## config.mk

```make
export PLATFORM = asap7
export DESIGN_NAME = cms_trace_packer
export DESIGN_NICKNAME = d
export VERILOG_FILES = /design/src/rtl/cms_trace_packer.sv
export SDC_FILE = /design/constraint.sdc
export NUM_CORES = 2
export LEC_CHECK = 0
export BUFFER_PORTS_ARGS = -buffer_cell BUFx2_ASAP7_75t_R
export CAP_MARGIN = 40
export CORE_UTILIZATION = 40
export CORNER = BC
export CTS_BUF_LIST = BUFx2_ASAP7_75t_R BUFx4_ASAP7_75t_R BUFx8_ASAP7_75t_R
export CTS_CLUSTER_SIZE = 25
export DETAILED_ROUTE_END_ITERATION = 8
export PLACE_DENSITY = 0.71
export SLEW_MARGIN = 10
export SYNTH_ARGS = -nofsm -noshare
export SYNTH_HDL_FRONTEND = slang
export SYNTH_SLANG_ARGS = --single-unit
```

## constraint.sdc

```tcl
# times in ps, capacitances in fF
create_clock -name clk -period 300 [get_ports clk]
set_input_delay 15 -clock clk [delete_from_list [all_inputs] [get_ports clk]]
set_output_delay 15 -clock clk [all_outputs]
set_load 5 [all_outputs]
```

## src/rtl/cms_trace_packer.sv

```systemverilog
// Trace packer: captures PC, instruction and per-event counters per retired item, queues them and streams AXI-Stream beats.
// Optional macro CMS_PACKER_TIMESTAMP_EN packs a free-running 64-bit cycle stamp above the event counters.
module cms_trace_packer #(
  parameter int XLEN            = 64,
  parameter int INSTR_WIDTH     = 32,
  parameter int NUM_EVENTS      = 39,
  parameter int EVT_CNT_WIDTH   = 7,
  parameter int AXI_DATA_WIDTH  = 1024,
  parameter int FIFO_DEPTH      = 8,
  parameter int HALT_MARGIN     = 2,
  parameter int CTRL_ADDR_WIDTH = 8,
  parameter int CTRL_DATA_WIDTH = 64
) (
  input  logic                       clk,
  input  logic                       rst,
  input  logic [INSTR_WIDTH-1:0]     instr,
  input  logic [XLEN-1:0]            pc,
  input  logic                       pc_valid,
  input  logic [NUM_EVENTS-1:0]      performance_events,
  input  logic [CTRL_ADDR_WIDTH-1:0] ctrl_addr,
  input  logic [CTRL_DATA_WIDTH-1:0] ctrl_wdata,
  input  logic                       ctrl_write_enable,
  output logic                       M_AXIS_tvalid,
  input  logic                       M_AXIS_tready,
  output logic [AXI_DATA_WIDTH-1:0]  M_AXIS_tdata,
  output logic                       M_AXIS_tlast,
  output logic                       halt_cpu,
  output logic [1:0]                 state,
  output logic [63:0]                item_counter,
  output logic [31:0]                drop_counter
);

  localparam int EVT_W = NUM_EVENTS * EVT_CNT_WIDTH;
`ifdef CMS_PACKER_TIMESTAMP_EN
  localparam int TS_W = 64;
`else
  localparam int TS_W = 0;
`endif
  localparam int ITEM_W = INSTR_WIDTH + XLEN + EVT_W + TS_W;
  localparam int PTR_W  = $clog2(FIFO_DEPTH);

  if (AXI_DATA_WIDTH < ITEM_W) begin : g_width_err
    $error("cms_trace_packer: AXI_DATA_WIDTH too small for packed item");
  end
  if (FIFO_DEPTH < 4 || (FIFO_DEPTH & (FIFO_DEPTH - 1)) != 0) begin : g_depth_err
    $error("cms_trace_packer: FIFO_DEPTH must be a power of 2 and >= 4");
  end

  typedef enum logic [1:0] {
    ST_IDLE    = 2'd0,
    ST_ARMED   = 2'd1,
    ST_RUN     = 2'd2,
    ST_STOPPED = 2'd3
  } state_e;

  state_e                   state_r;
  logic                     we_prev_r;
  logic                     stop_en_r;
  logic [XLEN-1:0]          trig_pc_r;
  logic [XLEN-1:0]          stop_pc_r;
  logic [31:0]              tlast_interval_r;
  logic [31:0]              item_limit_r;
  logic [31:0]              run_count_r;
  logic [31:0]              frame_count_r;
  logic [EVT_CNT_WIDTH-1:0] evt_cnt_r [NUM_EVENTS];
  logic [EVT_CNT_WIDTH-1:0] evt_next_s [NUM_EVENTS];
  logic [ITEM_W:0]          mem_r [FIFO_DEPTH];
  logic [PTR_W-1:0]         wr_ptr_r;
  logic [PTR_W-1:0]         rd_ptr_r;
  logic [PTR_W:0]           count_r;
  logic [PTR_W:0]           count_next_s;
  logic [ITEM_W-1:0]        item_s;
  logic [ITEM_W:0]          head_s;
  logic [31:0]              interval_s;
  logic wr_s, ctrl_wr_s, clear_s, trig_hit_s, capture_s, final_s, frame_end_s;
  logic empty_s, full_s, push_s, pop_s;
`ifdef CMS_PACKER_TIMESTAMP_EN
  logic [63:0]              ts_r;
`endif

  assign wr_s        = ctrl_write_enable && !we_prev_r;
  assign ctrl_wr_s   = wr_s && (ctrl_addr == CTRL_ADDR_WIDTH'(0));
  assign clear_s     = ctrl_wr_s && ctrl_wdata[2];
  assign trig_hit_s  = (state_r == ST_ARMED) && pc_valid && (pc == trig_pc_r);
  assign capture_s   = pc_valid && ((state_r == ST_RUN) || trig_hit_s);
  assign final_s     = (stop_en_r && (pc == stop_pc_r)) ||
                       ((item_limit_r != 32'd0) && (run_count_r + 32'd1 == item_limit_r));
  assign interval_s  = (tlast_interval_r == 32'd0) ? 32'd1 : tlast_interval_r;
  assign frame_end_s = (frame_count_r == interval_s - 32'd1);

  assign empty_s      = (count_r == '0);
  assign full_s       = (count_r == (PTR_W+1)'(FIFO_DEPTH));
  assign pop_s        = !empty_s && M_AXIS_tready;
  assign push_s       = capture_s && (!full_s || pop_s);
  assign count_next_s = count_r + (PTR_W+1)'(push_s) - (PTR_W+1)'(pop_s);
  assign head_s       = mem_r[rd_ptr_r];

  assign M_AXIS_tvalid = !empty_s;
  assign M_AXIS_tdata  = empty_s ? '0 : AXI_DATA_WIDTH'(head_s[ITEM_W-1:0]);
  assign M_AXIS_tlast  = !empty_s && head_s[ITEM_W];
  assign state         = state_r;

  // Event counts including this cycle's pulses, and the packed item built from them
  always_comb begin
    item_s = '0;
    item_s[INSTR_WIDTH-1:0]       = instr;
    item_s[INSTR_WIDTH +: XLEN]   = pc;
    for (int i = 0; i < NUM_EVENTS; i++) begin
      evt_next_s[i] = evt_cnt_r[i] +
        (((state_r != ST_IDLE) && performance_events[i]) ? EVT_CNT_WIDTH'(1) : EVT_CNT_WIDTH'(0));
      item_s[INSTR_WIDTH + XLEN + i*EVT_CNT_WIDTH +: EVT_CNT_WIDTH] = evt_next_s[i];
    end
`ifdef CMS_PACKER_TIMESTAMP_EN
    item_s[INSTR_WIDTH + XLEN + EVT_W +: 64] = ts_r;
`endif
  end

  // Control registers, written once per rising edge of the write strobe
  always_ff @(posedge clk) begin
    if (rst) begin
      we_prev_r        <= 1'b0;
      stop_en_r        <= 1'b0;
      trig_pc_r        <= '0;
      stop_pc_r        <= '0;
      tlast_interval_r <= 32'd1;
      item_limit_r     <= 32'd0;
    end else begin
      we_prev_r <= ctrl_write_enable;
      if (wr_s) begin
        case (ctrl_addr)
          CTRL_ADDR_WIDTH'(0): stop_en_r        <= ctrl_wdata[3];
          CTRL_ADDR_WIDTH'(1): trig_pc_r        <= XLEN'(ctrl_wdata);
          CTRL_ADDR_WIDTH'(2): stop_pc_r        <= XLEN'(ctrl_wdata);
          CTRL_ADDR_WIDTH'(3): tlast_interval_r <= ctrl_wdata[31:0];
          CTRL_ADDR_WIDTH'(4): item_limit_r     <= ctrl_wdata[31:0];
          default: ;
        endcase
      end
    end
  end

  // Capture state machine plus run/frame counters; a CTRL write overrides the normal transitions
  always_ff @(posedge clk) begin
    if (rst) begin
      state_r       <= ST_IDLE;
      run_count_r   <= 32'd0;
      frame_count_r <= 32'd0;
    end else begin
      if (ctrl_wr_s) begin
        state_r <= ctrl_wdata[0] ? (ctrl_wdata[1] ? ST_ARMED : ST_RUN) : ST_IDLE;
      end else begin
        case (state_r)
          ST_ARMED: if (trig_hit_s) state_r <= final_s ? ST_STOPPED : ST_RUN;
          ST_RUN:   if (capture_s && final_s) state_r <= ST_STOPPED;
          ST_IDLE, ST_STOPPED: state_r <= state_r;
          default:  state_r <= ST_IDLE;
        endcase
      end
      if (ctrl_wr_s && ctrl_wdata[0]) begin
        run_count_r   <= 32'd0;
        frame_count_r <= 32'd0;
      end else if (push_s) begin
        run_count_r   <= run_count_r + 32'd1;
        frame_count_r <= frame_end_s ? 32'd0 : frame_count_r + 32'd1;
      end
    end
  end

  // Per-event modulo counters, reloaded on every capture whether pushed or dropped
  always_ff @(posedge clk) begin
    for (int i = 0; i < NUM_EVENTS; i++) begin
      if (rst || clear_s || capture_s) evt_cnt_r[i] <= '0;
      else                             evt_cnt_r[i] <= evt_next_s[i];
    end
  end

  // FIFO storage; tlast is decided at push time and travels with the entry
  always_ff @(posedge clk) begin
    if (push_s) mem_r[wr_ptr_r] <= {final_s || frame_end_s, item_s};
  end

  // FIFO pointers, almost-full halt and item/drop accounting
  always_ff @(posedge clk) begin
    if (rst) begin
      wr_ptr_r     <= '0;
      rd_ptr_r     <= '0;
      count_r      <= '0;
      halt_cpu     <= 1'b0;
      item_counter <= 64'd0;
      drop_counter <= 32'd0;
    end else begin
      if (push_s) wr_ptr_r <= wr_ptr_r + PTR_W'(1);
      if (pop_s)  rd_ptr_r <= rd_ptr_r + PTR_W'(1);
      count_r  <= count_next_s;
      halt_cpu <= (count_next_s >= (PTR_W+1)'(FIFO_DEPTH - HALT_MARGIN));
      if (clear_s) begin
        item_counter <= 64'd0;
        drop_counter <= 32'd0;
      end else begin
        if (push_s) item_counter <= item_counter + 64'd1;
        if (capture_s && !push_s && (drop_counter != 32'hFFFF_FFFF))
          drop_counter <= drop_counter + 32'd1;
      end
    end
  end

`ifdef CMS_PACKER_TIMESTAMP_EN
  // Free-running cycle stamp
  always_ff @(posedge clk) begin
    if (rst) ts_r <= 64'd0;
    else     ts_r <= ts_r + 64'd1;
  end
`endif

endmodule

```

## asap7_excerpts/config.mk

```make
# Some lines of asap7/config.mk
# A value set with ?= is a default, which the design's own settings replace.
export DONT_USE_CELLS          = *x1p*_ASAP7* *xp*_ASAP7*
export DONT_USE_CELLS          += SDF* ICG*
export PLACE_DENSITY ?= 0.60
export MIN_ROUTING_LAYER       ?= M2
export MIN_CLK_ROUTING_LAYER   ?= M4
export MAX_ROUTING_LAYER       ?= M7
```

## asap7_excerpts/tech.lef

```lef
# Some lines of asap7/lef/asap7_tech_1x_201209.lef
LAYER M1
  TYPE ROUTING ;
  DIRECTION VERTICAL ;
  PITCH 0.036 ;
  WIDTH 0.018 ;
END M1
LAYER M2
  TYPE ROUTING ;
  DIRECTION HORIZONTAL ;
  WIDTH 0.018 ;
  PITCH 0.045 0.036 ;
END M2
LAYER M3
  TYPE ROUTING ;
  DIRECTION VERTICAL ;
  PITCH 0.036 ;
  WIDTH 0.018 ;
END M3
LAYER M4
  TYPE ROUTING ;
  DIRECTION HORIZONTAL ;
  PITCH 0.048 ;
  WIDTH 0.024 ;
END M4
LAYER M5
  TYPE ROUTING ;
  DIRECTION VERTICAL ;
  PITCH 0.048 ;
  WIDTH 0.024 ;
END M5
LAYER M6
  TYPE ROUTING ;
  DIRECTION HORIZONTAL ;
  PITCH 0.064 ;
  WIDTH 0.032 ;
END M6
LAYER M7
  TYPE ROUTING ;
  DIRECTION VERTICAL ;
  PITCH 0.064 ;
  WIDTH 0.032 ;
  TYPE ROUTING ;
  DIRECTION VERTICAL ;
END M7
# Some lines of asap7/lef/asap7sc7p5t_28_R_1x_220121a.lef
SITE asap7sc7p5t
  CLASS CORE ;
  SIZE 0.054 BY 0.270 ;
END asap7sc7p5t
```

## asap7_excerpts/setRC.tcl

```tcl
# Some lines of asap7/setRC.tcl
# Resistance in kohm and capacitance in fF, per um of wire. Final timing uses extracted values instead.
set_layer_rc -layer M2 -resistance 4.62311E-02 -capacitance 1.84542E-01
set_layer_rc -layer M3 -resistance 3.63251E-02 -capacitance 1.53955E-01
set_layer_rc -layer M4 -resistance 2.03083E-02 -capacitance 1.89434E-01
set_layer_rc -layer M5 -resistance 1.93005E-02 -capacitance 1.71593E-01
set_layer_rc -layer M6 -resistance 1.18619E-02 -capacitance 1.76146E-01
set_layer_rc -layer M7 -resistance 1.25311E-02 -capacitance 1.47030E-01
set_wire_rc -signal -resistance 3.23151E-02 -capacitance 1.73323E-01
set_wire_rc -clock -resistance 5.13971E-02 -capacitance 1.44549E-01
```

## asap7_excerpts/cells.lib

```liberty
/* Excerpt of the cell library that the flow read, with its values unchanged. It holds, for a
   selection of cell families, the type with the most total area after synthesis. It also covers
   part of the worst setup path after layout. Some of that path's arcs have their delay table, in
   full. Further tables are examples, with their first few index points only. All files have the
   units and conditions of the first. Everything else is left out. */
/* asap7/lib/NLDM/asap7sc7p5t_AO_RVT_FF_nldm_211120.lib.gz */
library (asap7sc7p5t_AO_RVT_FF_nldm_211120) {
  delay_model : table_lookup;
  capacitive_load_unit (1,ff);
  leakage_power_unit : "1pW";
  time_unit : "1ps";
  voltage_unit : "1V";
  input_threshold_pct_fall : 50;
  input_threshold_pct_rise : 50;
  nom_temperature : 0;
  nom_voltage : 0.77;
  output_threshold_pct_fall : 50;
  output_threshold_pct_rise : 50;
  slew_lower_threshold_pct_fall : 10;
  slew_lower_threshold_pct_rise : 10;
  slew_upper_threshold_pct_fall : 90;
  slew_upper_threshold_pct_rise : 90;
  operating_conditions (PVT_0P77V_0C) {
    process : 1;
    temperature : 0;
    voltage : 0.77;
  }
  lu_table_template (delay_template_7x7_x1) {
    variable_1 : input_net_transition;
    variable_2 : total_output_net_capacitance;
  }
  cell (AO21x1_ASAP7_75t_R) {
    area : 0.08748;
    leakage_power () {
      value : 82.0151;
    }
    pin (Y) {
      direction : output;
      function : "(A1 * A2) + (B)";
    }
    pin (A1) {
      direction : input;
      capacitance : 0.620008;
    }
    pin (A2) {
      direction : input;
      capacitance : 0.634173;
    }
    pin (B) {
      direction : input;
      capacitance : 0.634463;
    }
  }
  cell (AOI21x1_ASAP7_75t_R) {
    area : 0.11664;
    pin (Y) {
      direction : output;
      function : "(!A1 * !B) + (!A2 * !B)";
      timing () {
        related_pin : "A2";
        timing_sense : negative_unate;
        timing_type : combinational;
        cell_rise (delay_template_7x7_x1) {
          index_1 ("5, 10, 20, 40, 80, 160, 320");
          index_2 ("0.36, 0.72, 1.44, 2.88, 5.76, 11.52, 23.04");
          values ( \
            "6.61904, 7.57595, 9.43794, 13.1391, 20.4504, 35.0378, 64.2007", \
            "7.76555, 8.77546, 10.6628, 14.3608, 21.6687, 36.3202, 65.4578", \
            "9.39493, 10.5845, 12.7651, 16.7629, 24.143, 38.7732, 67.8957", \
            "11.7534, 13.1869, 15.8286, 20.4805, 28.7235, 43.594, 72.5818", \
            "15.2158, 17.0023, 20.3459, 26.1667, 36.0269, 52.7429, 82.5106", \
            "20.6427, 22.9044, 27.1395, 34.3163, 46.5634, 66.3428, 100.886", \
            "29.273, 32.1719, 37.6842, 47.0505, 62.379, 87.3435, 128.041" \
          );
        }
      }
    }
    pin (A1) {
      direction : input;
      capacitance : 1.23979;
    }
    pin (A2) {
      direction : input;
      capacitance : 1.08977;
    }
    pin (B) {
      direction : input;
      capacitance : 1.24162;
    }
  }
}
/* asap7/lib/NLDM/asap7sc7p5t_INVBUF_RVT_FF_nldm_220122.lib.gz */
library (asap7sc7p5t_INVBUF_RVT_FF_nldm_211120) {
  lu_table_template (delay_template_7x7_x1) {
    variable_1 : input_net_transition;
    variable_2 : total_output_net_capacitance;
  }
  cell (BUFx12f_ASAP7_75t_R) {
    area : 0.26244;
    pin (Y) {
      direction : output;
      function : "A";
      timing () {
        related_pin : "A";
        timing_sense : positive_unate;
        timing_type : combinational;
        cell_rise (delay_template_7x7_x1) {
          index_1 ("5, 10, 20, 40, 80, 160, 320");
          index_2 ("5.76, 11.52, 23.04, 46.08, 92.16, 184.32, 368.64");
          values ( \
            "11.7695, 13.6289, 16.8438, 22.693, 33.9706, 56.3319, 100.961", \
            "13.2901, 15.1454, 18.3575, 24.2125, 35.4957, 57.8589, 102.44", \
            "15.7783, 17.655, 20.8807, 26.7487, 38.0435, 60.4112, 105.031", \
            "19.1883, 21.0962, 24.3763, 30.2871, 41.639, 64.019, 108.627", \
            "23.5832, 25.5927, 28.9187, 34.8112, 46.1412, 68.6625, 113.301", \
            "29.0419, 31.2327, 34.75, 40.7354, 52.1633, 74.497, 118.995", \
            "35.1259, 37.5945, 41.4923, 47.8605, 59.261, 81.5759, 126.105" \
          );
        }
      }
    }
    pin (A) {
      direction : input;
      capacitance : 2.60175;
    }
  }
  cell (BUFx2_ASAP7_75t_R) {
    area : 0.0729;
    leakage_power () {
      value : 86.9786;
    }
    pin (Y) {
      direction : output;
      function : "A";
    }
    pin (A) {
      direction : input;
      capacitance : 0.577042;
    }
  }
}
/* asap7/lib/NLDM/asap7sc7p5t_OA_RVT_FF_nldm_211120.lib.gz */
library (asap7sc7p5t_OA_RVT_FF_nldm_211120) {
  cell (OA211x2_ASAP7_75t_R) {
    area : 0.11664;
    leakage_power () {
      value : 109.87;
    }
    pin (Y) {
      direction : output;
      function : "(A1 * B * C) + (A2 * B * C)";
    }
    pin (A1) {
      direction : input;
      capacitance : 0.541166;
    }
    pin (A2) {
      direction : input;
      capacitance : 0.570419;
    }
    pin (B) {
      direction : input;
      capacitance : 0.437017;
    }
    pin (C) {
      direction : input;
      capacitance : 0.447261;
    }
  }
}
/* asap7/lib/NLDM/asap7sc7p5t_SIMPLE_RVT_FF_nldm_211120.lib.gz */
library (asap7sc7p5t_SIMPLE_RVT_FF_nldm_250407) {
  lu_table_template (delay_template_7x7) {
    variable_1 : input_net_transition;
    variable_2 : total_output_net_capacitance;
  }
  cell (NAND2x1_ASAP7_75t_R) {
    area : 0.08748;
    cell_leakage_power : 73.0228;
    leakage_power () {
      value : 73.0228;
    }
    pin (Y) {
      direction : output;
      function : "(!A) + (!B)";
    }
    pin (A) {
      direction : input;
      capacitance : 1.07898;
    }
    pin (B) {
      direction : input;
      capacitance : 1.08055;
    }
  }
  cell (OR5x1_ASAP7_75t_R) {
    area : 0.11664;
    pin (Y) {
      direction : output;
      function : "(A) + (B) + (C) + (D) + (E)";
      timing () {
        related_pin : "C";
        timing_sense : positive_unate;
        timing_type : combinational;
        cell_fall (delay_template_7x7) {
          index_1 ("5, 10, 20, 40, 80, 160, 320");
          index_2 ("0.72, 1.44, 2.88, 5.76, 11.52, 23.04, 46.08");
          values ( \
            "29.7342, 32.9143, 38.0693, 46.563, 61.2939, 88.5743, 141.993", \
            "30.6795, 33.8577, 39.0094, 47.5047, 62.2355, 89.54, 142.947", \
            "32.4741, 35.6496, 40.7989, 49.2955, 64.0319, 91.3211, 144.733", \
            "35.7405, 38.9704, 44.1566, 52.6885, 67.4474, 94.7496, 148.139", \
            "40.6715, 43.9765, 49.3429, 58.0988, 73.124, 100.549, 154.001", \
            "48.8954, 52.3934, 57.9426, 66.8773, 82.0493, 109.69, 163.447", \
            "62.9215, 66.7393, 72.7266, 82.1166, 97.534, 125.382, 179.063" \
          );
        }
      }
    }
    pin (A) {
      direction : input;
      capacitance : 0.56734;
    }
    pin (B) {
      direction : input;
      capacitance : 0.522478;
    }
    pin (C) {
      direction : input;
      capacitance : 0.520474;
    }
    pin (D) {
      direction : input;
      capacitance : 0.52088;
    }
    pin (E) {
      direction : input;
      capacitance : 0.561649;
    }
  }
}
/* asap7/lib/NLDM/asap7sc7p5t_SEQ_RVT_FF_nldm_220123.lib */
library (asap7sc7p5t_SEQ_RVT_FF_nldm_220123) {
  power_lut_template (passive_power_template_7x1) {
    variable_1 : input_transition_time;
  }
  cell (DFFHQNx1_ASAP7_75t_R) {
    area : 0.2916;
    leakage_power () {
      value : 150.698;
    }
    pin (QN) {
      direction : output;
      function : "IQN";
    }
    pin (CLK) {
      direction : input;
      capacitance : 0.52201;
      internal_power () {
        when : "(!D * !QN)";
        fall_power (passive_power_template_7x1) {
          index_1 ("5, 10");
          values ( \
            "0.729938, 0.724046" \
          );
        }
      }
    }
    pin (D) {
      direction : input;
      capacitance : 0.62135;
    }
    ff (IQN,IQNN) {
      clocked_on : "CLK";
      next_state : "!D";
    }
  }
}
```

======== The excerpt's cells in the synthesized netlist ========
instances and area
  cell                           count   area (um2)
  DFFHQNx1                       3,603   1,050.635
  NAND2x1                        2,838   248.268
  AO21x1                         2,275   199.017
  OA211x2                        1,705   198.871
  BUFx2                          2,024   147.550
  OR5x1                          48      5.599
  AOI21x1                        31      3.616
  types not in the excerpt (34)  7,414   640.426
  all cells                      19,938  2,493.982

======== Cell delays on the worst setup path of the routed design ========
With extracted wires. A load is pins plus wire; the timer also models wire resistance, so a delay can differ from the table's value at that load.
launch
  kind .................................... reg2reg
  clock arrival at the launching flip-flop .. 111.1 ps
arcs
  cell      pins       transitions   wire delay to the input (ps)  input slew (ps)  fanout  load capacitance (fF)  cell delay (ps)  arrival at the output (ps)
  DFFHQNx1  CLK -> QN  rise -> fall  0.0                           12.3             2       3.19                   44.5             155.5
  XNOR2x1   B -> Y     fall -> fall  0.6                           26.9             2       3.05                   24.0             180.1
  OR5x1     A -> Y     fall -> fall  0.7                           21.2             1       0.66                   28.3             209.1
  OR5x1     C -> Y     fall -> fall  0.1                           10.8             1       0.98                   31.9             241.1
  OR4x1     A -> Y     fall -> fall  0.1                           12.6             1       1.75                   27.2             268.4
  OR4x1     C -> Y     fall -> fall  0.4                           15.7             2       3.27                   35.1             304.0
  BUFx3     A -> Y     fall -> fall  1.0                           23.9             2       2.32                   18.7             323.7
  AOI21x1   A2 -> Y    fall -> rise  0.2                           7.8              2       2.27                   12.2             336.1
  BUFx3     A -> Y     rise -> rise  0.1                           20.6             21      28.21                  28.2             364.4
  BUFx12f   A -> Y     rise -> rise  32.1                          114.8            45      48.90                  26.5             423.0
  AND3x1    A -> Y     rise -> rise  55.1                          174.9            1       0.70                   35.7             513.8
  AO21x1    B -> Y     rise -> rise  0.1                           11.8             1       0.70                   12.1             526.0
end of the path
  arrival ................................. 526.0 ps
  required time ........................... 398.3 ps
  path slack .............................. -127.7 ps

==> run metrics <==
drc violations=0; GRT overflow=0; IO Port Bufs=681; Die ar.=6550 um^2; gr usage total=11.7%; Seq/Total Area, Yosys=42.1%; final hold slack=30.7 ps; Core Util, Final=46.5%; count of cell types in the netlist=41; initial DRC count=4205; Clock Skews=14.0 ps; Hold Vio Cnt, Final=0; pin count of the biggest net entering global routing=107; FF+latch count, synth=3603; VDD IR max=9100 uV; routed wire length=67600 um; worst relative slew slack=32.1%; Post-synth top flop=DFFHQNx1; Syn. warnings=2; vias per inst=7.81; PD cells=17300 nW/um^2; failing checks=setup timing; CTS Buf Count=415; Mapped Area=2490 um^2; CTS sink cnt=3603; WL per Instance=2.78 um; CTS tree=built; Final Max Tran Viols=0; Tightest Pin Transition=217 ps; post-route minimum period=428 ps; final worst setup slack=-128 ps; cells after synthesis=19938; Max Root-Sink Buffers=4; area growth from synthesis to layout=15.9%; critical path class=reg -> reg; gpl congestion=0.601; crit start category=flip-flop; nets=23157; Vias=189675; Critical Path End Type=flip-flop; n_diodes=0; HP Class=in -> reg; # IOs=1337; fmax=2340 MHz; row cnt=292; pre-CTS WS=-100 ps; Tcrit/Tclk final=143%; critical path arrival=526 ps; core area=6220 um^2; Avg Cell Area, Syn=0.125 um^2; Inst Count DP=21668; die height=81.0 um; vias in the first global route=166384; post-route insts no fill=24288; share of flip-flops with an asynchronous set or reset=0%; Placed Area=2620 um^2; Post-DP HPWL=43900 um; Design Area, Final=2890 um^2; Setup-failing EPs final=3792; unrepaired setup endpoints after global routing=yes; layout cell share with drive strength beyond 1=40.9%; first-pass GRT wire length=97500 um; clock slew at reported path FFs=12 ps; drt pass-1 iters=6; Lkg Pwr=2100 nW; status=finished with violations; Tot Pwr=50.1 mW; Antenna Nets Post-Route=0; Worst EP required=398 ps; Starting Density=40.1%; DIE WIDTH=81.0 um; max cap viols=0; Worst-Skew Late Latency=114 ps; H-tree depth=5; crit path max fanout=45; total negative setup slack=-321396 ps; CTS root buffer=BUFx8
## cell type report
type	instances	area, um^2
multi-input cells	12429	1210
tie cells	655	28.6
fillers	28770	3330
repair buffers	4152	390
inverters	1688	74.0
well taps	1025	29.9
clock buffers	681	101
clock inverters	55	7.64
flip-flops and latches	3603	1050
## kinds of logic after synthesis
family	share of synthesized area [%]
compound gates	23.7
xor+xnor	2.20
fa+ha+maj	0.00818
buf+inv	9.69
flops	42.1
other cells	0.00175
simple gates	22.3
## path summary, 6_finish.rpt
| check | slack [ps] | endpoint | cells past startpoint | start |
|---|---|---|---|---|
| worst max-delay path | -128 | mem_r[0][274] | 11 | trig_pc_r[6] |
| worst min-delay path | 31 | mem_r[1][59] | 9 | pc[27] |
| worst max register to register | -128 | mem_r[0][274] | 11 | trig_pc_r[6] |
| worst min register to register | 43 | drop_counter[31] | 1 | drop_counter[31] |
## flip-flops by register name, summed over array words and instances (netlist names), 4 cells and up, named ones only
name	flops
drop_counter	32
run_count_r	32
mem_r	2960
tlast_interval_r	32
item_limit_r	32
trig_pc_r	64
frame_count_r	32
stop_pc_r	64
item_counter	64
evt_cnt_r	273
count_r	4
## cells in the final DEF, fill, tap and decap left out, types with 17 or more instances in the layout
cell type / n
AND2x2: 826
AND3x1: 482
AND4x1: 49
AND5x1: 28
AO21x1: 2274
AO22x1: 19
AOI21x1: 31
BUFx12f: 115
BUFx2: 2499
BUFx3: 1019
BUFx4f: 60
BUFx6f: 610
BUFx8: 507
DFFHQNx1: 3600
INVx1: 1684
INVx2: 21
NAND2x1: 2743
NAND2x2: 95
NOR2x1: 1190
OA211x2: 1705
OA21x2: 1523
OAI21x1: 194
OAI22x1: 17
OR2x2: 84
OR3x1: 614
OR4x1: 84
OR5x1: 48
TIELOx1: 655
XNOR2x2: 116
XOR2x2: 224
## critical path: stages (launching register included)
cell and delay [ps]:
DFFHQNx1 44, XNOR2x1 24, OR5x1 28, OR5x1 32, OR4x1 27, OR4x1 35
BUFx3 19, AOI21x1 12, BUFx3 28, BUFx12f 27, AND3x1 36, AO21x1 12
## Yosys cell counts, drive strengths merged, types with 5 or more instances
master,n,share of area (%)
DFFHQN,3603,42
NAND2,2838,10
AO21,2275,8.0
BUF,2217,6.7
OA211,1705,8.0
INV,1688,3.0
OA21,1523,6.2
NOR2,1190,4.2
AND2,833,2.9
OR3,617,2.2
AND3,485,1.7
XOR2,224,1.4
OAI21,194,0.91
XNOR2,118,0.76
OR4,90,0.37
OR2,84,0.29
AND4,51,0.21
OR5,48,0.22
AOI21,31,0.14
AND5,28,0.13
AO22,19,0.10
OAI22,17,0.099
NAND3,11,0.071
NOR3,11,0.071
AO221,8,0.047
AOI211,6,0.042
AO31,5,0.047
## where the power goes
| part | switching (mW) | leakage [nW] | internal [mW] |
|---|---|---|---|
| Clock | 6.84 | 88.3 | 8.39 |
| Sequential | 0.549 | 528 | 18.8 |
| Combinational | 8.19 | 1480 | 7.32 |
## layer usage
layer | wire length (um) | up-vias | global-route usage, %
M1 | - | 70806 | -
M2 | 24400 | 103132 | 27.4
M3 | 32200 | 13443 | 23.6
M4 | 8640 | 2250 | 3.28
M5 | 2320 | 40 | 2.49
M6 | 82 | 4 | 0.108
M7 | 0 | - | 0
## what timing repair did
item                                    4_1_cts  5_1_grt
resized for setup                           366      224
hold buffers                               1729        0
cloned                                       32       34
endpoints found under the hold margin      3152        0
endpoints found under the setup margin     3765     3797
pin swaps                                    13       79
setup buffers                                28       63
No activity file was read; power rests on OpenSTA's default activity.
